File: config.mk
export PLATFORM = ihp-sg13g2
export DESIGN_NAME = max_pool
export DESIGN_NICKNAME = d
export VERILOG_FILES = /design/src/rtl/cnn_pkg.sv /design/src/rtl/pool_lane.sv /design/src/rtl/max_pool.sv
export SDC_FILE = /design/constraint.sdc
export NUM_CORES = 1
export LEC_CHECK = 0
export BUFFER_PORTS_ARGS = -buffer_cell sg13g2_buf_1
export CORE_MARGIN = 25
export CORE_UTILIZATION = 62
export CTS_BUF_LIST = sg13g2_buf_2 sg13g2_buf_4 sg13g2_buf_8
export CTS_CLUSTER_SIZE = 5
export DETAILED_ROUTE_END_ITERATION = 6
export HOLD_SLACK_MARGIN = 0.12
export PLACE_DENSITY = 0.83
export SYNTH_ARGS = -nofsm -noshare
export SYNTH_HDL_FRONTEND = slang
export SYNTH_HIERARCHICAL = 1
export SYNTH_SLANG_ARGS = --single-unit
File: constraint.sdc
create_clock -name i_clk -period 5 [get_ports i_clk]
set_input_delay 0.5 -clock i_clk [delete_from_list [all_inputs] [get_ports i_clk]]
set_output_delay 0.5 -clock i_clk [all_outputs]
set_load 0.03 [all_outputs]
File: src/rtl/cnn_pkg.sv
// Shared CNN datapath constants and feature types, used by conv and max_pool.
package cnn_pkg;

    localparam int NUM_FMAPS = 6;
    localparam int DW        = 8;
    localparam int IN_W      = 28;
    localparam int IN_H      = 28;

    typedef logic signed [DW-1:0] feature_t;
    typedef feature_t fmap_vec_t [0:NUM_FMAPS-1];

endpackage

File: src/rtl/pool_lane.sv
// One feature-map lane of the 2x2 max pool: left-pixel register, half-row line buffer
// and the signed max tree that forms the window result.
module pool_lane #(
    parameter int DW    = 8,
    parameter int PAIRS = 14,
    parameter int PW    = 4
) (
    input  logic                 i_clk,
    input  logic                 i_rst,
    input  logic                 i_acc,
    input  logic                 i_col_odd,
    input  logic                 i_row_odd,
    input  logic [PW-1:0]        i_pair,
    input  logic signed [DW-1:0] i_pixel,
    output logic signed [DW-1:0] o_window_max
);

    logic signed [DW-1:0] h_q;
    logic signed [DW-1:0] lb_q [PAIRS];
    logic signed [DW-1:0] pair_max;

    function automatic logic signed [DW-1:0] smax(input logic signed [DW-1:0] a,
                                                  input logic signed [DW-1:0] b);
        return (a > b) ? a : b;
    endfunction

    assign pair_max     = smax(h_q, i_pixel);
    assign o_window_max = smax(lb_q[i_pair], pair_max);

    // NOTE: sequential state is always assigned with <= so every register samples pre-edge values.
    always_ff @(posedge i_clk) begin
        if (i_rst) begin
            h_q <= '0;
        end else if (i_acc && !i_col_odd) begin
            h_q <= i_pixel;
        end
    end

    // NOTE: no reset on the line buffer; each entry is written on an even row before the odd row reads it.
    always_ff @(posedge i_clk) begin
        if (i_acc && i_col_odd && !i_row_odd) begin
            lb_q[i_pair] <= pair_max;
        end
    end

endmodule

File: src/rtl/max_pool.sv
// Streaming 2x2 stride-2 max pool: raster counters, valid/ready handshake and the
// registered pooled output; per-map window logic lives in pool_lane.
module max_pool #(
    parameter int IN_W      = cnn_pkg::IN_W,
    parameter int IN_H      = cnn_pkg::IN_H,
    parameter int NUM_FMAPS = cnn_pkg::NUM_FMAPS,
    parameter int DW        = cnn_pkg::DW
) (
    input  logic                 i_clk,
    input  logic                 i_rst,
    input  logic                 i_feature_valid,
    input  logic signed [DW-1:0] i_features [NUM_FMAPS],
    output logic                 o_ready_feature,
    output logic                 o_feature_valid,
    output logic signed [DW-1:0] o_features [NUM_FMAPS],
    input  logic                 i_ready_feature
);

    localparam int CW    = $clog2(IN_W);
    localparam int RW    = (IN_H > 2) ? $clog2(IN_H) : 1;
    localparam int PAIRS = IN_W / 2;
    localparam int PW    = CW - 1;

    if ((IN_W % 2) != 0 || IN_W < 4) begin : g_bad_width
        $error("max_pool: IN_W must be even and at least 4");
    end
    if ((IN_H % 2) != 0 || IN_H < 2) begin : g_bad_height
        $error("max_pool: IN_H must be even and at least 2");
    end

    logic [CW-1:0]        col_q, col_d;
    logic [RW-1:0]        row_q, row_d;
    logic                 valid_q, valid_d;
    logic signed [DW-1:0] feat_q  [NUM_FMAPS];
    logic signed [DW-1:0] win_max [NUM_FMAPS];
    logic                 acc;
    logic                 emit;

    assign o_ready_feature = !valid_q || i_ready_feature;
    assign acc             = i_feature_valid && o_ready_feature;
    // The bottom-right pixel of a window sits at odd column and odd row.
    assign emit            = acc && col_q[0] && row_q[0];

    // NOTE: every always_comb output gets a default first so no path can infer a latch.
    always_comb begin
        col_d   = col_q;
        row_d   = row_q;
        valid_d = emit || (valid_q && !i_ready_feature);
        if (acc) begin
            if (col_q == CW'(IN_W - 1)) begin
                col_d = '0;
                row_d = (row_q == RW'(IN_H - 1)) ? '0 : row_q + 1'b1;
            end else begin
                col_d = col_q + 1'b1;
            end
        end
    end

    always_ff @(posedge i_clk) begin
        if (i_rst) begin
            col_q   <= '0;
            row_q   <= '0;
            valid_q <= 1'b0;
            for (int k = 0; k < NUM_FMAPS; k++) begin
                feat_q[k] <= '0;
            end
        end else begin
            col_q   <= col_d;
            row_q   <= row_d;
            valid_q <= valid_d;
            if (emit) begin
                for (int k = 0; k < NUM_FMAPS; k++) begin
                    feat_q[k] <= win_max[k];
                end
            end
        end
    end

    for (genvar k = 0; k < NUM_FMAPS; k++) begin : g_lane
        pool_lane #(
            .DW    (DW),
            .PAIRS (PAIRS),
            .PW    (PW)
        ) u_lane (
            .i_clk        (i_clk),
            .i_rst        (i_rst),
            .i_acc        (acc),
            .i_col_odd    (col_q[0]),
            .i_row_odd    (row_q[0]),
            .i_pair       (col_q[CW-1:1]),
            .i_pixel      (i_features[k]),
            .o_window_max (win_max[k])
        );
    end

    assign o_feature_valid = valid_q;
    assign o_features      = feat_q;

endmodule

Word level (Yosys, flattened, before mapping):

Memories as Yosys holds them, arrays and structs flattened. A register that Yosys moved wholly into a read port is not among the register bits.
Cells that the tools add are included.

* word-level logic and storage cells: 78
* RAM bits: 672
* output and inout bits: 50
* memories: 6
* input bits: 52
* bits in registers: 107

* order comparisons: 12
* add/sub/neg operators: 2
* muxes and demuxes: 28
* reductions and logical operators: 13
* eq/ne operators: 2

Memory list
* g_lane[0].u_lane.lb_q: depth 14, width 8, read ports 1, clocked after memory_dff 1, wr ports 1, RTL line pool_lane.sv:19 `logic signed [DW-1:0] lb_q [PAIRS];`
* g_lane[1].u_lane.lb_q: depth 14, width 8, read ports 1, clocked after memory_dff 1, wr ports 1, RTL line pool_lane.sv:19
* g_lane[2].u_lane.lb_q: depth 14, width 8, read ports 1, clocked after memory_dff 1, wr ports 1, RTL line pool_lane.sv:19
* g_lane[3].u_lane.lb_q: depth 14, width 8, read ports 1, clocked after memory_dff 1, wr ports 1, RTL line pool_lane.sv:19
* g_lane[4].u_lane.lb_q: depth 14, width 8, read ports 1, clocked after memory_dff 1, wr ports 1, RTL line pool_lane.sv:19
* g_lane[5].u_lane.lb_q: depth 14, width 8, read ports 1, clocked after memory_dff 1, wr ports 1, RTL line pool_lane.sv:19

Operators by type and width (number)
* 8-bit greater-than comparator: 12
* 8-bit two-way mux: 12
* 4-bit two-way mux: 12
* 5-bit by 1-bit adder with 5-bit output (second input constant): 2
* 5-bit equality test (second input constant): 2
* 5-bit two-way mux: 2
* 1-bit logical AND: 6
* 1-bit logical NOT: 4
* 1-bit logical OR: 2
* 1-bit two-way mux: 2
* 2-bit AND reduction: 1

Logic depth before layout (Yosys ltp):

Gate-level depths: netlist of the first run.

* depth in word-level cells: 7
* mapped depth: 18
* mapped depth without buffers: 13

Hierarchy:

The synthesis of the first run kept the hierarchy.

By module, submodules not included
* pool_lane (g_lane[1].u_lane ...): cells an instance 616, times used 4, seq. area each 5878.7 um^2, area an instance 11196.4 um^2
* pool_lane (g_lane[5].u_lane): cells an instance 615, times used 1, seq. area each 5878.7 um^2, area an instance 11252.8 um^2
* pool_lane (g_lane[0].u_lane): cells an instance 569, times used 1, seq. area each 5878.7 um^2, area an instance 11143.9 um^2
* max_pool: cells an instance 247, times used 1, seq. area each 2694.4 um^2, area an instance 4303.8 um^2

Least setup slack after synthesis of the first run:

No wires, ideal clock.

* kind: input to register
* from: input i_features[2] in the netlist's numbering
* to: register feat_q, in the netlist o_features[2]
* cell stages on the path: 17
* setup slack: 2.594 ns
* data arrival time: 2.280 ns
* setup time: 0.126 ns
* required time: 4.874 ns
* path buffers: 4
* cell sequence: nand2b_2 -> a221oi_1 -> a221oi_1 -> or4_1 -> buf_4 -> buf_16 -> mux2_1 -> buf_4 -> xnor2_1 -> nor4_2 -> and4_1 -> a21oi_2 -> a21o_1 -> buf_4 -> a221oi_1 -> nand2_1 -> a21oi_1

RTL lines
* from (decl): RTL line max_pool.sv:12 `input logic signed [DW-1:0] i_features [NUM_FMAPS],`
* to (signal, indexed assignment): RTL line max_pool.sv:73 `feat_q[k] <= win_max[k];`
* to (decl): RTL line max_pool.sv:34 `logic signed [DW-1:0] feat_q [NUM_FMAPS];`

==> results of run 1 <==
[area by class of cell]
type                            instances  area, sq um  share of cell area, %
Sequential cell                       775        38000                   46.4
Multi-Input combinational cell       2682        29600                   36.2
Tie cell                              775         5620                   6.87
Clock buffer                          209         4930                   6.02
Timing Repair Buffer                  433         3140                   3.84
Inverter                              109          593                  0.724
[synth_stat cells (all sizes together)]
cell / number
or4: 12
inv: 109
a22oi: 30
nor4: 9
a221oi: 40
nor2: 706
nand2b: 91
or2: 26
nand4: 10
o21ai: 52
and4: 15
or3: 6
nor2b: 59
dfrbpq: 775
mux4: 148
nand3b: 25
nand2: 270
xor2: 5
and2: 50
tiehi: 7
nand3: 52
a21oi: 788
and3: 10
a21o: 12
xnor2: 8
buf: 322
nor3: 50
mux2: 208
[routing by layer]
metal	wire, microns	vias up	GRT usage [%]	part of all wire (%)
Metal5	128	-	0	0.095
Metal3	59600	816	18.2	44
Metal4	4610	15	0.219	3.4
Metal2	70800	14100	28.2	52
Metal1	-	15600	-	-
[stage by stage]
stage / instance area, sq um / hold slack [ns] / instances / util, % / worst slack (ns)
detailed placement: 77000 / 0.292 / 4774 / 67.5 / 1.92
floorplan: 77100 / 0.279 / 4663 / - / 2.59
global route: 81900 / 0.148 / 4983 / 71.8 / 1.63
finish: 81900 / 0.232 / 4983 / 71.8 / 1.88
global placement: 77000 / 0.285 / 4774 / 67.5 / 2.01
CTS: 81900 / 0.171 / 4983 / 71.8 / 1.90
[state kept, by name, summed over array words and instances, names as in the netlist]
signal	flops
col_q	5
g_lane.u_lane/lb_q	672
g_lane.u_lane/h_q	48
o_features	48
o_feature_valid	1
row_q	1
[path summary, 6_finish.rpt]
check,from,endpoint,slack (ns)
hold reg to reg,o_features[33],o_features[33],0.30
setup / recovery,col_q[1],o_features[4],1.88
setup reg to reg,col_q[1],o_features[4],1.88
hold / removal,i_features[36],g_lane[1].u_lane/h_q[4],0.23
[power by group]
group	switching (mW)	total, mW	internal (mW)
Combinational	0.920	1.68	0.760
Clock	1.79	4.86	3.06
Sequential	0.136	9.00	8.86
Total	2.85	15.5	12.7
[cells in the final DEF (no fill, tap or decap)]
master	instances
nand4_1	10
or3_1	6
and3_1	2
nor2_1	706
and4_1	15
mux4_1	148
a221oi_1	40
mux2_1	207
xnor2_1	8
nor4_1	6
a22oi_1	30
dfrbpq_1	775
and2_1	50
nand3b_1	25
xor2_1	5
nor3_1	46
nor2b_1	59
buf_2	1
mux2_2	1
buf_1	432
a21o_1	12
nand2b_2	6
buf_8	209
nand3_1	52
tiehi	775
nand2b_1	85
inv_1	109
nor3_2	4
o21ai_1	52
nand2_2	4
a21oi_1	774
or2_1	26
a21oi_2	14
or4_1	12
nor4_2	3
nand2_1	266
and3_2	8
[cell families after synthesis]
logic type	after synthesis	share of synthesized area, %
buffers and inverters	431	5.35
AND/OR/NAND/NOR	1391	15.8
XOR/XNOR	13	0.264
other	7	0.0711
flip-flops	775	53.1
AO/OA/AOI/OAI	922	12.2
multiplexers	356	13.2
[worst max-delay path: cells and delay by family, from the launching register on]
| family | cells | cell delay, ns |
|---|---|---|
| and+or+nand+nor | 5 | 0.72 |
| muxes | 1 | 0.33 |
| xor gates and xnor gates | 1 | 0.11 |
| AOI/OAI and AO/OA | 5 | 0.59 |
| DFF | 1 | 0.26 |
| buffers and inverters | 4 | 0.98 |
==> flow_summary.json, run 1 <==
{
  "outcome": "finished, violations left",
  "violations": "max-fanout violations",
  "avgRoutedWirePerCell_microns": 27.1,
  "post_cts.repair.setup_buffers": 0,
  "peakVddDrop_mv": 3.48,
  "cts_htree_levels": 5,
  "grt_use_total_pct": 11.4,
  "place_congestion": 0.523,
  "setup_viol": 0,
  "ctsHoldBuffers": 0,
  "overflow": 0,
  "hold_violations": 0,
  "syn_area_sq_mm": 0.0715,
  "dr.pass1.iters": 5,
  "cp_slowest_cell": "buf_1",
  "power_mw": 15.5,
  "rows": 89,
  "tns_ns": 0,
  "critical_path_class": "flop to flop",
  "powerDensity_mw_per_mm2": 190,
  "ys_seq_area_share_pct": 53.1,
  "hpwl_mm": 104,
  "drv_fanout": 1,
  "postCtsResizedCells": 0,
  "holdCritPathClass": "primary input to flop",
  "cts_tree": "done",
  "drc": 0,
  "min_path_cells": 3,
  "drt_iter0_drc": 1759,
  "path_max_fanout": 8,
  "portBuffers": 101,
  "synth.distinct_cells": 39,
  "cts_sinks": 775,
  "rsz0062_at_grt": "false",
  "synth_area_per_cell_sq_um": 18.4,
  "timing.final.crit_period_ns": 3.12,
  "slew_violations": 0,
  "reg2regPathDepth": 16,
  "setup.worst_path.end_class": "flop",
  "grt_max_degree": 17,
  "slew_headroom_pct": 73.0,
  "die_h_microns": 390,
  "grt_pass1_wl_mm": 213,
  "period_share_pct": 62.4,
  "worstSetupStartpointType": "flop",
  "p_leak_nw": 2480,
  "arrival_ns": 3.43,
  "worst_pin_slew_ns": 0.677,
  "final_nets": 5032,
  "fin_skew_ns": 0.0181,
  "diodes": 0,
  "synth_top_cell_by_area": "dfrbpq_1",
  "ant_nets": 0,
  "yosys-top-cells-area": "dfrbpq_1, a21oi_1, mux4_1",
  "worstSkewPairLatency_ns": 0.46,
  "antenna_found_initial": 3,
  "netlist_instances": 3895,
  "cpMostUsedCell": "buf_1",
  "maxCapViolations": 0,
  "die_w_microns": 390,
  "vias_per_cell": 6.14,
  "critical_path.max_stage_delay_ns": 0.41,
  "start_util_pct": 62.7,
  "coreArea_sq_mm": 0.114,
  "ys_seq_elements": 775,
  "area_growth_pct": 14.6,
  "fmax_ghz": 0.321,
  "cts_root_buf": "buf_8",
  "nFillCells": 4934,
  "final_layout_size_suffix_gt1_share_pct": 5.02,
  "required_ns": 5.31,
  "synth.top_cell.area_share_pct": 53.1,
  "clk_path_buf_depth": 4,
  "tap_cells": 0,
  "die_area_sq_mm": 0.152,
  "path_clk_slew_ns": 0.03,
  "crit_path_cell_trace": "buf_2 -> buf_1 -> buf_1 -> mux4_1 -> nand2b_1 -> o21ai_1 -> or3_1 -> inv_1 -> xnor2_1 -> nor4_2 -> and4_1 -> a21oi_2 -> a21o_1 -> a221oi_1 -> nand2_1 -> a21oi_1",
  "cts_buffers": 204,
  "totalWireLength_mm": 135,
  "grt_pass1_vias": 31100,
  "vias": 30600,
  "yosys_warnings": 9,
  "ios": 102
}
Note: power is estimated with default switching activity, not from simulation.
==> inputs of run 2 (changes only) <==
--- a/config.mk
+++ b/config.mk
@@ -5,14 +5,15 @@
 export SDC_FILE = /design/constraint.sdc
 export NUM_CORES = 1
 export LEC_CHECK = 0
+export ABC_AREA = 1
 export BUFFER_PORTS_ARGS = -buffer_cell sg13g2_buf_1
 export CORE_MARGIN = 25
-export CORE_UTILIZATION = 62
+export CORE_UTILIZATION = 56
 export CTS_BUF_LIST = sg13g2_buf_2 sg13g2_buf_4 sg13g2_buf_8
 export CTS_CLUSTER_SIZE = 5
 export DETAILED_ROUTE_END_ITERATION = 6
 export HOLD_SLACK_MARGIN = 0.12
-export PLACE_DENSITY = 0.83
+export PLACE_DENSITY = 0.79
 export SYNTH_ARGS = -nofsm -noshare
 export SYNTH_HDL_FRONTEND = slang
 export SYNTH_HIERARCHICAL = 1
==> constraint.sdc (replaced) <==
create_clock -name i_clk -period 2.6 [get_ports i_clk]
set_input_delay 0.26 -clock i_clk [delete_from_list [all_inputs] [get_ports i_clk]]
set_output_delay 0.26 -clock i_clk [all_outputs]
set_load 0.03 [all_outputs]
==> flow_summary.json, run 2 <==
{
  "outcome": "finished, violations left",
  "violations": "max-fanout violations",
  "grt_util_metal4_pct": 0.237,
  "overflow": 0,
  "timing.final.crit_period_ns": 2.39,
  "largest_register_ffs": 672,
  "switching_power_mw": 5.42,
  "powerDensity_mw_per_mm2": 354,
  "synth.top_cell.area_share_pct": 55.2,
  "setup_ws_ns": 0.207,
  "p_leak_nw": 2920,
  "start_util_pct": 56.6,
  "crit_path_cell_trace": "buf_1 -> nand2_1 -> inv_2 -> buf_2 -> buf_1 -> a22oi_1 -> a21oi_1 -> nor2_1 -> nor2b_1 -> inv_1 -> nand2_1 -> nor2b_1 -> nor2_2 -> nand2_2 -> nand2_2 -> nand2_2 -> nand2_2 -> nand2_2 -> nand2_1 -> nand2_1 -> nand3_1 -> a21oi_1",
  "layout_commonest_cell": "nand2_1",
  "grt_use_total_pct": 11.3,
  "cts_root_buf": "buf_8",
  "setup_viol": 0,
  "p_comb_share_pct": 8.7,
  "grt_max_degree": 17,
  "cts_tree": "done",
  "setup.worst_path.end_class": "flop",
  "cts_buffers": 204,
  "ios": 102,
  "cpMostUsedCell": "nand2_2",
  "dpl-instance-area_sq_mm": 0.0759,
  "yosys-top-cells-area": "dfrbpq_1, nand2_1, o21ai_1",
  "tap_cells": 0,
  "drt_iter0_drc": 2095,
  "switching_share_pct": 18.7,
  "coreArea_sq_mm": 0.122,
  "critical_path_class": "flop to flop",
  "layout_common_cells": "nand2_1, dfrbpq_1, tiehi",
  "hpwl_mm": 108,
  "clk_path_buf_depth": 4,
  "cts_sinks": 775,
  "synth.distinct_cells": 32,
  "antenna_found_initial": 0,
  "netlist_top_cells_count": "nand2_1, dfrbpq_1, o21ai_1",
  "portBuffers": 101,
  "grt_pass1_vias": 33200,
  "slew_headroom_pct": 82.6,
  "path_max_fanout": 8,
  "rows": 92,
  "final_nets": 5738,
  "ys_seq_area_share_pct": 55.2,
  "worstSetupStartpointType": "flop",
  "grt_pass1_wl_mm": 220,
  "largest-register": "g_lane.u_lane/lb_q",
  "power_frac_seq_pct": 58.9,
  "worst_pin_slew_ns": 0.437,
  "ant_nets": 0,
  "fin_skew_ns": 0.0121,
  "die_h_microns": 401,
  "vias_per_cell": 5.91,
  "holdWs_ns": 0.251,
  "syn_area_sq_mm": 0.0688,
  "internal-power_mw": 23.5,
  "totalWireLength_mm": 142,
  "critical_path.max_stage_delay_ns": 0.26,
  "dr.pass1.iters": 5,
  "yosysMostFrequentCell": "nand2_1",
  "arrival_ns": 2.70,
  "yosys_warnings": 9,
  "final_layout_size_suffix_gt1_share_pct": 7.72,
  "required_ns": 2.91,
  "place_congestion": 0.527,
  "holdCritPathClass": "primary input to flop",
  "avgRoutedWirePerCell_microns": 24.9,
  "cts_htree_levels": 5,
  "maxCapViolations": 0,
  "metal2_usage_pct": 27.3,
  "synth-main-ff-cell": "dfrbpq_1",
  "fin_area_sq_mm": 0.0817,
  "period_share_pct": 92.1,
  "ys_seq_elements": 775,
  "dpl_worst_slack_ns": 0.121,
  "busiest_layer": "Metal2",
  "path_clk_slew_ns": 0.03,
  "synth_top_cell_by_area": "dfrbpq_1",
  "vias": 33600,
  "netlist_instances": 4397,
  "worstSkewPairLatency_ns": 0.45,
  "drc": 0,
  "drv_fanout": 1,
  "synth_area_per_cell_sq_um": 15.7,
  "slew_violations": 0,
  "area_growth_pct": 18.7,
  "rsz0062_at_grt": "true",
  "fmax_ghz": 0.418,
  "cp_slowest_cell": "dfrbpq_1",
  "die_w_microns": 401,
  "hold_violations": 0,
  "pwr-share-clk_pct": 32.4,
  "peakVddDrop_mv": 9.18,
  "diodes": 0,
  "die_area_sq_mm": 0.160,
  "grtUsagemetal3_pct": 18.4
}
run 2: logic make-up after synthesis:
family	count (synthesis)	share of synthesized area (%)
buffers and inverters	591	6.55
AOI/OAI and AO/OA	1305	18.2
and+or+nand+nor	1699	19.5
DFF	775	55.2
muxes	14	0.369
xor gates and xnor gates	6	0.127
other	7	0.0738
run 2: final timing paths:
path,cells past startpoint,from,slack [ns],end
setup reg to reg,22,col_q[2],0.21,o_features[24]
hold / removal,2,i_rst,0.25,o_features[12]
hold reg to reg,2,g_lane[5].u_lane/lb_q[3][5],0.29,g_lane[5].u_lane/lb_q[3][5]
setup / recovery,22,col_q[2],0.21,o_features[24]
run 2: cell type report:
cell class | instances | area (sq um)
tie cells | 775 | 5620
repair buffers | 633 | 5230
multi-input cells | 3024 | 26300
clock buffers | 209 | 4930
flip-flops and latches | 775 | 38000
fillers | 5956 | 40000
inverters | 273 | 1620
run 2: worst max-delay path, delay by kind of cell (launching register included):
kind / cells / cell delay, ns
AND/OR/NAND/NOR: 14 / 1.07
buffers and inverters: 5 / 0.68
flip-flops: 1 / 0.26
AO/OA/AOI/OAI: 3 / 0.26
run 2: metal layers:
metal,part of all wire [%],vias to the layer above,wire [microns]
Metal1,-,17300,-
Metal2,51,15300,71600
Metal3,45,1038,63200
Metal4,4.8,16,6780
Metal5,0.093,-,132
run 2: power by group through the flow:
stage                     Combinational, mW  Sequential [mW]  Clock [mW]
after floorplan                        1.73             17.1           0
after global placement                 2.32             17.2           0
after detailed placement               2.38             17.2           0
after CTS                              2.44             17.1        9.42
after global routing                   2.79             17.1        9.93
final                                  2.50             17.1        9.39
run 2: metrics by stage:
stage                     std cells  total power [mW]  util [%]  setup TNS, ns
after floorplan                5165              18.8         -              0
after global placement         5425              19.5      62.3              0
after detailed placement       5425              19.6      62.3              0
after CTS                      5684              28.9      67.1              0
after global routing           5689              29.8      67.1       -0.00667
final                          5689              28.9      67.1              0
run 2: timing repair:
item / 4_1_cts / 5_1_grt
gates resized for setup: 0 / 15
endpoints found under the setup margin: 0 / 35
hold buffers: 50 / 0
setup buffers: 0 / 5
endpoints found under the hold margin: 51 / 0
==> inputs of run 3 (changes only) <==
--- a/config.mk
+++ b/config.mk
@@ -5,15 +5,14 @@
 export SDC_FILE = /design/constraint.sdc
 export NUM_CORES = 1
 export LEC_CHECK = 0
-export ABC_AREA = 1
 export BUFFER_PORTS_ARGS = -buffer_cell sg13g2_buf_1
 export CORE_MARGIN = 25
-export CORE_UTILIZATION = 56
+export CORE_UTILIZATION = 57
 export CTS_BUF_LIST = sg13g2_buf_2 sg13g2_buf_4 sg13g2_buf_8
 export CTS_CLUSTER_SIZE = 5
 export DETAILED_ROUTE_END_ITERATION = 6
 export HOLD_SLACK_MARGIN = 0.12
-export PLACE_DENSITY = 0.79
+export PLACE_DENSITY = 0.8
 export SYNTH_ARGS = -nofsm -noshare
 export SYNTH_HDL_FRONTEND = slang
 export SYNTH_HIERARCHICAL = 1
==> flow_summary.json, run 3 (synthesis results as in run 1) <==
{
  "worstSetupStartpointType": "primary input",
  "cp_slowest_cell": "dlygate4sd3_1",
  "path_clk_slew_ns": 0.03,
  "hold_violations": 0,
  "multi_input_comb_area_sq_mm": 0.0296,
  "cts_sinks": 775,
  "seqCellArea_sq_mm": 0.0380,
  "rsz0062_at_grt": "false",
  "outcome": "finished, violations left",
  "tns_ns": 0,
  "portBuffers": 101,
  "setup.worst_path.end_class": "flop",
  "drv_fanout": 1,
  "area_growth_pct": 17.1,
  "cts_tree": "done",
  "hpwl_mm": 105,
  "vias": 31000,
  "fin_skew_ns": 0.0169,
  "nFillCells": 5685,
  "arrival_ns": 2.82,
  "metal3_length_mm": 60.2,
  "antenna_found_initial": 0,
  "hp-start": "i_feature_valid",
  "crit_path_cell_trace": "dlygate4sd3_1 -> buf_1 -> nand2b_2 -> a221oi_1 -> a221oi_1 -> or4_2 -> buf_4 -> mux2_1 -> or2_1 -> a21o_1 -> a22oi_1 -> a21oi_2 -> a21o_1 -> a221oi_1 -> nand2_1 -> a21oi_1",
  "layout_commonest_cell": "tiehi",
  "grt_pass1_vias": 31500,
  "largest_register_ffs": 672,
  "timing.final.crit_period_ns": 2.51,
  "fin_cells": 5120,
  "critical_path_class": "primary input to flop",
  "coreArea_sq_mm": 0.124,
  "grt_max_degree": 17,
  "vias_per_cell": 6.05,
  "final_layout_size_suffix_gt1_share_pct": 6.35,
  "ant_nets": 0,
  "place_congestion": 0.519,
  "wl_metal4_mm": 4.50,
  "overflow": 0,
  "p_leak_nw": 3030,
  "worstSkewPairLatency_ns": 0.45,
  "r2r_start": "col_q[1]",
  "cts_root_buf": "buf_8",
  "clk_path_buf_depth": 4,
  "avgRoutedWirePerCell_microns": 26.7,
  "grt_use_total_pct": 10.6,
  "ios": 102,
  "holdCritPathClass": "primary input to flop",
  "cpMostUsedCell": "a221oi_1",
  "wl_metal2_mm": 72.1,
  "period_share_pct": 96.4,
  "dp.cells": 4860,
  "required_ns": 2.91,
  "cts_buffers": 204,
  "violations": "max-fanout violations",
  "peakVddDrop_mv": 8.30,
  "die_h_microns": 404,
  "worst_pin_slew_ns": 0.465,
  "tap_cells": 0,
  "final_nets": 5169,
  "layout_common_cells": "tiehi, a21oi_1, dfrbpq_1",
  "critical_path.max_stage_delay_ns": 0.36,
  "maxCapViolations": 0,
  "fmax_ghz": 0.399,
  "cp_top_family": "compound AO/OA/AOI/OAI gates",
  "die_area_sq_mm": 0.163,
  "powerDensity_mw_per_mm2": 358,
  "crit_buf_inv": 3,
  "cts_htree_levels": 5,
  "drc": 0,
  "start_util_pct": 57.6,
  "rows": 93,
  "dr.pass1.iters": 5,
  "slew_headroom_pct": 81.5,
  "crit_start": "i_features[2]",
  "grt_pass1_wl_mm": 213,
  "drt_iter0_drc": 1504,
  "path_max_fanout": 8,
  "die_w_microns": 404,
  "largest-register": "g_lane.u_lane/lb_q",
  "setup_viol": 0,
  "diodes": 0,
  "slew_violations": 0,
  "totalWireLength_mm": 137
}
run 3: changes by cell type in the layout (fill, tap and decap cells not counted), sizes merged, moves of 164 or more:
cell,change
a21oi,+531
a22oi,-331
inv,-164
mux2,+194
nand2,-893
nor2,+496
o21ai,-627
run 3: worst min-delay path: stages:
cell and delay, ns:
buf_1 0.08, nand3_1 0.07, xor2_1 0.10, nor2_1 0.08
run 3: report_power, final:
| group | switching, mW | internal, mW | total, mW |
|---|---|---|---|
| combinational | 1.79 | 1.54 | 3.33 |
| clock | 3.47 | 5.89 | 9.37 |
| sequential | 0.250 | 17.0 | 17.3 |
| total | 5.51 | 24.5 | 30.0 |
run 3: worst paths after layout:
| path | endpoint | slack (ns) | cells past startpoint |
|---|---|---|---|
| max | o_features[0] | 0.09 | 16 |
| min | col_q[1] | 0.20 | 4 |
| max reg2reg | o_features[11] | 0.17 | 15 |
| min reg2reg | o_features[15] | 0.30 | 2 |
run 3: through the flow:
step	area [sq um]	total power [mW]	utilization (%)	setup WS (ns)	hold WS (ns)
after floorplan	77100	20.0	-	0.357	0.279
after global placement	78000	20.5	62.8	0.116	0.285
after detailed placement	78000	20.6	62.8	0.0672	0.291
after CTS	83700	29.9	67.4	0.145	0.152
after global routing	83700	30.9	67.4	0.00438	0.177
final	83700	30.0	67.4	0.0923	0.199
run 3: area by class of cell:
cell class / instances / area share (%)
Timing Repair Buffer: 570 / 5.91
Inverter: 109 / 0.709
Sequential cell: 775 / 45.4
Clock buffer: 209 / 5.89
Multi-Input combinational cell: 2682 / 35.4
Tie cell: 775 / 6.72
run 3: per-layer routing:
metal   vias to the layer above  GRT usage (%)  share of wire (%)
Metal5                        -              0              0.047
Metal4                       15          0.177                3.3
Metal3                      738           17.1                 44
Metal2                    14300           26.0                 53
Metal1                    15900              -                  -
run 3: what timing repair did:
item | in CTS | in global routing
resized for setup | 0 | 2
endpoints found under the hold margin | 50 | 0
hold buffers | 49 | 0
setup buffers | 0 | 2
endpoints found under the setup margin | 0 | 8
